`src/rtl/nn_pkg.sv`:
```
// nn_pkg: shared neuron word type, MAC state encoding and the saturating clip used by layer blocks
package nn_pkg;
  localparam int NN_W = 16;
  typedef logic signed [NN_W-1:0] nn_word_t;
  typedef enum logic {ACCUM, OUT} mac_state_t;
  typedef struct packed {
    nn_word_t word;
    logic     sat;
  } clip_t;
  function automatic clip_t sat_clip(input logic signed [63:0] acc, input int w);
    logic signed [63:0] hi;
    logic signed [63:0] lo;
    clip_t r;
    hi = (64'sd1 <<< (w - 1)) - 64'sd1;
    lo = -(64'sd1 <<< (w - 1));
    r.sat = (acc > hi) || (acc < lo);
    r.word = nn_word_t'(acc > hi ? hi : acc < lo ? lo : acc);
    return r;
  endfunction
endpackage

```
`src/rtl/nn_mac_neuron.sv`:
```
// nn_mac_neuron: serial multiply-accumulate neuron; after N_INPUTS beats adds bias,
// saturates and holds a registered pre-activation until the downstream stage takes it.
module nn_mac_neuron
  import nn_pkg::*;
#(
  parameter int N_INPUTS = 2,
  parameter int W        = 16,
  parameter int ACC_W    = 40,
  parameter int FRAC     = 0
) (
  input  logic                clk,
  input  logic                rst_n,
  input  logic                in_valid,
  output logic                in_ready,
  input  logic signed [W-1:0] x_in,
  input  logic signed [W-1:0] w_in,
  input  logic signed [W-1:0] bias,
  output logic                out_valid,
  input  logic                out_ready,
  output logic signed [W-1:0] h_out,
  output logic                sat
);
  localparam int CNT_W = N_INPUTS > 1 ? $clog2(N_INPUTS) : 1;
  if (N_INPUTS < 1 || ACC_W < 2 * W + $clog2(N_INPUTS) + 1 || ACC_W > 64 || W > NN_W) begin : g_bad_params
    $error("nn_mac_neuron: illegal parameter combination");
  end
  mac_state_t                r_state;
  mac_state_t                w_next;
  logic signed [ACC_W-1:0]   r_acc;
  logic [CNT_W-1:0]          r_cnt;
  logic signed [W-1:0]       r_h;
  logic                      r_sat;
  logic signed [2*W-1:0]     w_prod;
  logic signed [ACC_W-1:0]   w_prod_ext;
  logic signed [ACC_W-1:0]   w_bias_ext;
  logic signed [ACC_W-1:0]   w_sum;
  logic signed [63:0]        w_sum64;
  logic                      w_fire;
  logic                      w_last;
  clip_t                     w_clip;
  always_comb begin
    w_fire = in_valid && r_state == ACCUM;
    w_last = r_cnt == CNT_W'(N_INPUTS - 1);
    w_prod = ((2 * W)'(x_in) * (2 * W)'(w_in)) >>> FRAC;
    w_prod_ext = ACC_W'(w_prod);
    w_bias_ext = w_last ? ACC_W'(bias) : ACC_W'(0);
    w_sum = r_acc + w_prod_ext + w_bias_ext;
    w_sum64 = 64'(w_sum);
    w_clip = sat_clip(w_sum64, W);
    w_next = r_state == ACCUM ? (w_fire && w_last ? OUT : ACCUM) : (out_ready ? ACCUM : OUT);
  end
  always_ff @(posedge clk or negedge rst_n) begin
    if (!rst_n) begin
      r_state <= ACCUM;
      r_acc   <= '0;
      r_cnt   <= '0;
      r_h     <= '0;
      r_sat   <= 1'b0;
    end else begin
      r_state <= w_next;
      if (w_fire) begin
        r_acc <= w_last ? '0 : w_sum;
        r_cnt <= w_last ? '0 : r_cnt + 1'b1;
        if (w_last) begin
          r_h   <= w_clip.word[W-1:0];
          r_sat <= w_clip.sat;
        end
      end
    end
  end
  assign in_ready  = r_state == ACCUM;
  assign out_valid = r_state == OUT;
  assign h_out     = r_h;
  assign sat       = r_sat;
endmodule

```
`config.mk`:
```
export PLATFORM = asap7
export DESIGN_NAME = nn_mac_neuron
export DESIGN_NICKNAME = d
export VERILOG_FILES = /design/src/rtl/nn_pkg.sv /design/src/rtl/nn_mac_neuron.sv
export SDC_FILE = /design/constraint.sdc
export NUM_CORES = 1
export LEC_CHECK = 0
export BUFFER_PORTS_ARGS = -buffer_cell BUFx2_ASAP7_75t_R
export CELL_PAD_IN_SITES_DETAIL_PLACEMENT = 0
export CELL_PAD_IN_SITES_GLOBAL_PLACEMENT = 1
export CORE_MARGIN = 1.2
export CORE_UTILIZATION = 35
export CORNER = TC
export DETAILED_ROUTE_END_ITERATION = 16
export GPL_ROUTABILITY_DRIVEN = 0
export PLACE_DENSITY_LB_ADDON = 0.1
export SYNTH_ARGS = -nofsm -noshare
export SYNTH_HDL_FRONTEND = slang
export SYNTH_SLANG_ARGS = --single-unit
export TNS_END_PERCENT = 50
```
`constraint.sdc`:
```
# times in ps, capacitances in fF
create_clock -name clk -period 1620 [get_ports clk]
set_clock_uncertainty 10 [all_clocks]
set_input_delay 243 -clock clk [delete_from_list [all_inputs] [get_ports clk]]
set_output_delay 243 -clock clk [all_outputs]
set_load 0.5 [all_outputs]
```
==> results by group, run 1 <==
Global route
  • Grt total ovfl: 0
  • Vias in the first global route: 15200
  • First-pass GRT wire length: 8550 µm
  • Largest net degree at the start of global routing: 60
  • Tot GR Track Use: 8.56%

Timing
  • Unrepaired setup endpoints after global routing: false
  • Max-slew violations: 0
  • Tmin final: 1366 ps
  • Worst slew margin: 26.0%
  • Setup TNS: 0 ps
  • Hold Violations, Final: 0
  • Final worst path period share: 84.3%
  • FMAX: 732 MHz
  • Final setup viols: 0
  • Slew at the pin with the worst max-slew slack: 237 ps

Worst setup path
  • Worst EP arrival: 1383 ps
  • Critical Path RT: 1637 ps
  • CP max stage delay: 95 ps
  • Startpoint Class: primary input
  • Worst setup path end: h_out[8]$_DFFE_PN0P_
  • Reg-to-Reg Start: r_cnt$_DFFE_PN0P_
  • FF-to-FF setup slack: 340 ps
  • Critical path peak fanout: 21
  • Buf/Inv on CP: 3
  • CP top delay family: adder cells
  • WP depth: 25
  • Crit Path Category: primary input to register
  • Crit Reg-Reg Endpoint: h_out[8]$_DFFE_PN0P_
  • CP startpoint: w_in[1]
  • CP endpoint kind: register
  • R2R depth: 21
  • Crit path top cell by count: FAx1
  • Slowest stage cell, crit path: FAx1

Floorplan
  • Die area: 787 µm²
  • Die width: 28.1 µm
  • Row count: 94
  • Initial Utilization: 35.5%
  • Core Footprint: 650 µm²
  • DIE HEIGHT: 28.1 µm
  • I/O pin total: 71

Clocking
  • Clock-pin slew on the worst setup and hold paths: 14 ps
  • CTS buffer count: 9
  • Sink Count: 59
  • CTS tree: done
  • CTS-repair resized insts: 0
  • H-tree depth: 3
  • Hold buffers post-CTS: 0
  • Postcts setup bufs: 0
  • Clk buf depth: 2
  • Clock latency on the worst-skew pair: 54 ps
  • Root Buffer: BUFx8

Synth
  • Post-synth ARST share: 100%
  • Post-synth cell types: 42
  • Top FF cell, synth: DFFASRHQNx1
  • Cells after synthesis: 1957
  • Synthesis-stage register bit count: 59
  • Sequential share of the synthesized area: 9.71%
  • Avg Inst Size Synth: 0.118 µm²
  • Yosys warns: 1
  • Cell Area, Synth: 230 µm²

Routing
  • Initial DRT Pass Iterations: 5
  • Final wirelength: 5480 µm
  • Drt initial violations: 343
  • Vias post-DR: 15100
  • WL per Instance: 2.42 µm
  • Vias per inst: 6.65
  • Final ANT Viol Nets: 0
  • Number of remaining DRC errors: 0

Finish
  • Final Core Density: 37.2%
  • Share of cells above drive strength 1: 36.0%
  • Area grow syn2layout: 4.94%
  • Layout Nets: 2387
  • Antenna cells: 0

Hold path
  • Hold crit path type: register to register
  • Hold_sp: sat$_DFFE_PN0P_

Place
  • Port Buffers: 70
  • Detailed placement HPWL: 4570 µm

Run status
  • Outcome: finished clean

Flow run
  • Max Cap Viol: 0
[how the worst min path moves through the flow]
| stage | to | depth (start not counted) |
|---|---|---|
| 2_1_floorplan | r_acc[38]$_DFFE_PN0P_ | 1 |
| 3_3_place_gp | r_acc[38]$_DFFE_PN0P_ | 1 |
| 3_5_place_dp | r_acc[38]$_DFFE_PN0P_ | 1 |
| 4_1_cts | r_acc[38]$_DFFE_PN0P_ | 1 |
| 5_1_grt | r_acc[38]$_DFFE_PN0P_ | 1 |
| 6_report | sat$_DFFE_PN0P_ | 1 |
[stage by stage]
step	worst slack, ps	hold WS, ps	area (µm²)	std cells
3_3_place_gp	215	47.8	239	2248
4_1_cts	245	47.8	242	2264
3_5_place_dp	197	48.1	239	2248
6_report	254	47.2	242	2264
5_1_grt	204	49.1	242	2264
2_1_floorplan	259	45.2	233	2015
[worst reg2reg max path, delay by kind of cell, from the launching register on]
family	cells	stage delay, ps
fa+ha+maj	5	323
xor+xnor	4	257
buf+inv	1	116
simple gates	6	265
compound gates	5	198
flops	1	87
[per-layer routing]
| metal | wire [µm] | up-vias | global-route usage (%) |
|---|---|---|---|
| M7 | 0 | - | 0 |
| M6 | 0 | 0 | 0 |
| M5 | 67 | 0 | 0.742 |
| M4 | 195 | 63 | 0.932 |
| M3 | 3060 | 469 | 19.7 |
| M2 | 2160 | 9273 | 19.6 |
| M1 | - | 5260 | - |
[cells in the mapped netlist (34+ instances only)]
cell / n / area, µm²
AND2x2: 267 / 23.4
AO21x1: 34 / 2.97
BUFx2: 75 / 5.47
DFFASRHQNx1: 59 / 22.4
FAx1: 312 / 63.7
INVx1: 466 / 20.4
MAJx2: 47 / 6.17
NAND2x1: 84 / 7.35
NOR2x1: 70 / 6.12
OA21x2: 36 / 3.67
OAI22x1: 53 / 7.73
OR2x2: 47 / 4.11
XNOR2x2: 112 / 18.0
XOR2x2: 99 / 15.9
[sequential cells by signal (all words and copies together) (netlist names)]
signal and cells:
r_acc 40, h_out 16, out_valid 1, r_cnt 1
sat 1
[cells in the final DEF, fill, tap and decap left out, types with 34 or more instances in the layout]
cell,n
INVx1,466
XNOR2x2,112
AO21x1,34
XOR2x2,99
DFFASRHQNx1,59
NAND2x1,84
OR2x2,47
FAx1,312
OA21x2,36
AND2x2,267
OAI22x1,53
MAJx2,47
TIEHIx1,59
NOR2x1,70
BUFx2,71
[area by class of cell]
class	count	area, µm²
timing repair buffer	78	5.80
multi-input combinational	1349	181
fill	3458	408
tie	59	2.58
inverter	467	20.5
clock inverter	3	0.233
tap	236	6.88
sequential	59	22.4
clock buffer	13	2.20
[logic make-up (layout without fill, tap and decap cells)]
| group | Yosys count | count (layout) | share of synthesized area [%] |
|---|---|---|---|
| AO/OA/AOI/OAI | 213 | 213 | 11.5 |
| adder cells (fa/ha/maj) | 360 | 360 | 30.4 |
| other | 1 | 59 | 0.0190 |
| AND/OR/NAND/NOR | 557 | 557 | 21.5 |
| buffers and inverters | 548 | 561 | 11.6 |
| flip-flops | 59 | 59 | 9.71 |
| XOR/XNOR | 219 | 219 | 15.3 |
Power of run 1 is left out: the tool's default activity adds up to more than one toggle a clock period on the data nets, which glitch-free logic cannot reach.
==> run 2: changes to the inputs <==
- clock period: 1620 -> 1110 ps (I/O delays scaled with it)
==> run 2 against run 1 <==
Effect of this change: via count grew 8.3%; global-route usage hardly changed; first-iteration DRC count is 12% lower; design area is 13% higher; flip-flop and latch count unchanged; routed wire length is 0.67% higher; highest routed layer unchanged.
==> results by group, run 2 (synthesis results as in run 1) <==
Finish
  • Layout Nets: 2710 (+14%)
  • Multi-input gate area: 182 µm² (+0.17%)
  • Most common cell after layout, fill and taps aside: INVx1
  • Register area: 22.4 µm² (unchanged)
  • Most frequent cells in the layout: INVx1 (463), FAx1 (312), BUFx3 (293)
  • Largest Register: r_acc
  • Area grow syn2layout: 18.5%
  • Antenna cells: 0 (unchanged)
  • Final Core Density: 42.0% (+4.8 points)
  • Max reg flops: 40 (unchanged)
  • Share of cells above drive strength 1: 45.1% (+9.1 points)
  • Fill cell instance count of the final layout: 3624 (+4.8%)

Run status
  • Outcome: finished clean

Timing
  • Hold Violations, Final: 0 (unchanged)
  • Tmin final: 1073 ps
  • Setup TNS: 0 ps (unchanged)
  • Final setup viols: 0 (unchanged)
  • Worst slew margin: 20.6% (-5.4 points)
  • Slew at the pin with the worst max-slew slack: 254 ps (+17.4 ps)
  • Max-slew violations: 0 (unchanged)
  • Final worst path period share: 96.7%
  • FMAX: 932 MHz

Clocking
  • Clk buf depth: 2 (unchanged)
  • Root Buffer: BUFx8
  • CTS tree: done
  • Hold buffers post-CTS: 0 (unchanged)
  • Sink Count: 59 (unchanged)
  • Clock latency on the worst-skew pair: 54 ps (about the same)
  • Clock-pin slew on the worst setup and hold paths: 15 ps (about the same)
  • H-tree depth: 3 (unchanged)
  • CTS buffer count: 9 (unchanged)

Flow run
  • Max Cap Viol: 0 (unchanged)

Place
  • Port Buffers: 70 (unchanged)
  • Detailed placement HPWL: 4910 µm (+7.5%)

Worst setup path
  • Startpoint Class: primary input
  • Crit Path Category: primary input to register
  • Crit path top cell by count: FAx1
  • Buf/Inv on CP: 5 (+2)
  • Critical path peak fanout: 6 (-71%)
  • Critical Path RT: 1132 ps (-505 ps)
  • CP top delay family: adder cells
  • CP max stage delay: 83 ps (-12 ps)
  • CP startpoint: w_in[1]
  • CP endpoint kind: register
  • Worst EP arrival: 1095 ps (-288 ps)
  • Reg-to-Reg Start: r_cnt$_DFFE_PN0P_
  • Slowest stage cell, crit path: FAx1

Floorplan
  • DIE HEIGHT: 28.1 µm (unchanged)
  • Core Footprint: 650 µm² (unchanged)
  • Die area: 787 µm² (unchanged)
  • Initial Utilization: 35.5% (unchanged)
  • Die width: 28.1 µm (unchanged)
  • Row count: 94 (unchanged)
  • I/O pin total: 71 (unchanged)

Routing
  • Vias per inst: 6.31 (-5.2%)
  • Drt initial violations: 301 (-12%)
  • Vias post-DR: 16300 (+8.3%)
  • M3 Routed Length: 3100 µm (+1.2%)
  • Initial DRT Pass Iterations: 4 (-1)
  • Final wirelength: 5520 µm (+0.67%)
  • Number of remaining DRC errors: 0 (unchanged)
  • Final ANT Viol Nets: 0 (unchanged)
  • DR WL M4: 213 µm (+9.2%)
  • WL M2: 2160 µm (-0.14%)
  • WL per Instance: 2.13 µm (-12%)

Global route
  • Largest net degree at the start of global routing: 60 (unchanged)
  • Grt total ovfl: 0 (unchanged)
  • First-pass GRT wire length: 8770 µm (+2.5%)
  • Vias in the first global route: 16400 (+8.4%)
  • Tot GR Track Use: 8.61% (+0.049 points)

Hold path
  • Hold_sp: sat$_DFFE_PN0P_
  • Hold crit path type: register to register
-- run 2: cell count changes in the layout (fill, tap and decap cells not counted), sizes merged --
cell,previous run,this run
BUF,91,414
-- run 2: what timing repair did --
item | CTS | global route
setup buffers | 3 | 25
pin swaps | 6 | 56
cloned | 0 | 1
endpoints found under the setup margin | 15 | 16
gates resized for setup | 0 | 18
-- run 2: final cells by class --
type	count	area share, %
repair buffers	401	13.3
clock inverters	3	0.107
multi-input cells	1349	66.5
tie cells	59	0.946
inverters	467	7.52
well taps	236	2.52
clock buffers	13	0.876
flip-flops and latches	59	8.19
-- run 2: final timing paths --
path / slack (ps) / endpoint / cells past startpoint
worst max register to register: 76 / h_out[2]$_DFFE_PN0P_ / 25
max in group asynchronous: 886 / r_acc[37]$_DFFE_PN0P_ / 2
worst min register to register: 47 / sat$_DFFE_PN0P_ / 1
worst min-delay path: 47 / sat$_DFFE_PN0P_ / 1
worst max-delay path: 37 / h_out[2]$_DFFE_PN0P_ / 27
min in group asynchronous: 136 / h_out[10]$_DFFE_PN0P_ / 2
-- run 2: routing by layer --
layer	track usage (%)	vias to the layer above	share of wire, %
M7	0	-	0
M6	0	0	0
M5	0.562	0	0.96
M4	0.768	57	3.9
M3	20.0	518	56
M2	19.8	9840	39
M1	-	5903	-
-- run 2: worst register-to-register path, stage delays in order, from the launching register on --
cell         delay (ps)
DFFASRHQNx1          59
INVx1                35
BUFx3                45
NAND2x1              27
FAx1                 69
FAx1                 75
XOR2x2               48
FAx1                 40
INVx1                18
FAx1                 48
INVx1                22
FAx1                 74
BUFx3                29
XOR2x2               40
NAND2x1              14
OR3x1                30
OA211x2              38
OA31x2               30
AO21x2               30
OA211x2              34
AO221x1              35
OR5x1                46
OR4x1                44
OA21x2               36
BUFx6f               27
OAI22x1              17
-- run 2: per-stage QoR --
stage	hold slack, ps	setup slack, ps	cells	area [µm²]
6_report	47.1	37.1	2587	273
5_1_grt	48.8	-4.35	2587	273
4_1_cts	47.6	3.12	2561	270
3_5_place_dp	47.9	-69.3	2542	267
3_3_place_gp	47.0	-62.6	2542	267
2_1_floorplan	45.2	-127	2015	233
Power of run 2 is left out for the same reason.
==> run 3: changes to the inputs <==
- CORE_MARGIN: 1.2 -> unset
==> run 3 against run 2 <==
Effect of this change: non-clock buffer count decreased by 49; global-route usage rose by 0.43 points; highest routed layer unchanged; setup slack got worse by 1.1 ps; critical path type unchanged; largest cell class unchanged; hold slack worse by 0.44 ps.
==> results by group, run 3 (synthesis results as in run 1) <==
Routing
  • Drt initial violations: 315 (+4.7%)
  • Final wirelength: 5510 µm (-0.11%)
  • Initial DRT Pass Iterations: 4 (unchanged)
  • WL per Instance: 2.17 µm (+1.9%)
  • Vias post-DR: 16100 (-1.5%)
  • Final ANT Viol Nets: 0 (unchanged)
  • Vias per inst: 6.34 (+0.49%)
  • Number of remaining DRC errors: 0 (unchanged)

Worst setup path
  • Slowest stage cell, crit path: FAx1
  • Startpoint Class: primary input
  • Critical path peak fanout: 10 (+4)
  • Crit path top cell by count: FAx1
  • CP max stage delay: 69 ps (-14 ps)
  • CP endpoint kind: register
  • Worst EP arrival: 1098 ps (+3 ps)
  • Crit Path Category: primary input to register
  • Critical Path RT: 1134 ps (+2 ps)

Flow run
  • Max Cap Viol: 0 (unchanged)

Timing
  • Hold Violations, Final: 0 (unchanged)
  • Unrepaired setup endpoints after global routing: false
  • Final setup viols: 0 (unchanged)
  • Max-slew violations: 0 (unchanged)
  • WHS: 46.7 ps (-0.443 ps)
  • Final worst path period share: 96.8% (+0.10 points)
  • FMAX: 931 MHz (-0.10%)
  • Slew at the pin with the worst max-slew slack: 217 ps (-36.8 ps)
  • Worst slew margin: 32.1% (+12 points)
  • Tmin final: 1074 ps (+1.12 ps)
  • Final worst slack: 36.0 ps (-1.12 ps)

Finish
  • Finished Layout Cells: 2537 (-1.9%)
  • Max reg flops: 40 (unchanged)
  • Cell area after layout: 268 µm² (-2.0%)
  • Largest Register: r_acc
  • Fill cell instance count of the final layout: 3561 (-1.7%)
  • Layout Nets: 2661 (-1.8%)
  • Antenna cells: 0 (unchanged)
  • Most frequent cells in the layout: INVx1 (464), FAx1 (312), AND2x2 (266)
  • Area grow syn2layout: 16.1%
  • Share of cells above drive strength 1: 43.9% (-1.3 points)
  • Most common cell after layout, fill and taps aside: INVx1

Clocking
  • H-tree depth: 3 (unchanged)
  • Sink Count: 59 (unchanged)
  • CTS tree: done
  • Hold buffers post-CTS: 0 (unchanged)
  • Clock-pin slew on the worst setup and hold paths: 14 ps (about the same)
  • Root Buffer: BUFx8
  • Clock latency on the worst-skew pair: 55 ps (about the same)
  • CTS buffer count: 9 (unchanged)
  • Clk buf depth: 2 (unchanged)

Place
  • Pre-CTS setup slack: -47.6 ps (+21.7 ps)
  • Post-DP Area: 264 µm² (-1.3%)
  • Port Buffers: 70 (unchanged)
  • Detailed placement HPWL: 4880 µm (-0.69%)
  • Post-Place Cells: 2505 (-1.5%)

Floorplan
  • Core Footprint: 650 µm² (unchanged)
  • Die area: 765 µm² (-2.8%)
  • Initial Utilization: 35.5% (unchanged)
  • I/O pin total: 71 (unchanged)
  • DIE HEIGHT: 27.7 µm (-1.4%)
  • Row count: 94 (unchanged)
  • Die width: 27.7 µm (-1.4%)

Global route
  • Tot GR Track Use: 9.04% (+0.43 points)
  • Grt total ovfl: 0 (unchanged)
  • First-pass GRT wire length: 8770 µm (about the same)
  • Largest net degree at the start of global routing: 60 (unchanged)
  • Vias in the first global route: 16300 (-0.90%)

Hold path
  • Hold crit path type: register to register

Run status
  • Outcome: finished clean
==> run 3: cell count changes in the layout (fill, tap and decap cells not counted), sizes merged <==
cell,delta
BUF,-50
==> run 3: what timing repair did <==
item | CTS | global route
setup endpoints to repair | 0 | 16
gates resized for setup | 0 | 8
setup buffers | 0 | 17
==> run 3: critical path, delay by kind of cell <==
kind / cells / cell delay, ps
AO/OA/AOI/OAI: 7 / 206
buffers and inverters: 6 / 144
AND/OR/NAND/NOR: 6 / 188
XOR/XNOR: 2 / 75
adder cells (fa/ha/maj): 6 / 308
==> run 3: layout make-up <==
cell class	instances	area, µm²	area share, %
clock buffers	12	2.03	0.757
multi-input cells	1349	181	67.8
well taps	236	6.88	2.57
clock inverters	3	0.262	0.0981
repair buffers	352	31.6	11.8
tie cells	59	2.58	0.964
flip-flops and latches	59	22.4	8.36
inverters	467	20.5	7.66
==> run 3: worst paths after layout <==
check                                   endpoint  slack [ps]  cells after the start             startpoint
max                         h_out[9]$_DFFE_PN0P_          36                     27                w_in[1]
min                        r_acc[38]$_DFFE_PN0P_          47                      1  r_acc[38]$_DFFE_PN0P_
max reg2reg                 h_out[9]$_DFFE_PN0P_          54                     25      r_cnt$_DFFE_PN0P_
min reg2reg                r_acc[38]$_DFFE_PN0P_          47                      1  r_acc[38]$_DFFE_PN0P_
max in group asynchronous  r_acc[25]$_DFFE_PN0P_         888                      2                  rst_n
min in group asynchronous   r_acc[4]$_DFFE_PN0P_         138                      2                  rst_n
==> run 3: layer usage <==
metal | track usage (%) | wire, µm
M3 | 20.6 | 3060
M7 | 0 | 0
M5 | 0.905 | 78
M2 | 20.8 | 2150
M4 | 1.06 | 224
M6 | 0 | 0
==> run 3: stage by stage <==
stage	util [%]	TNS, ps
2_1_floorplan	-	-1892
3_3_place_gp	40.6	-723
3_5_place_dp	40.6	-734
4_1_cts	40.9	0
5_1_grt	41.2	0
6_report	41.2	0
Power of run 3 is left out for the same reason.
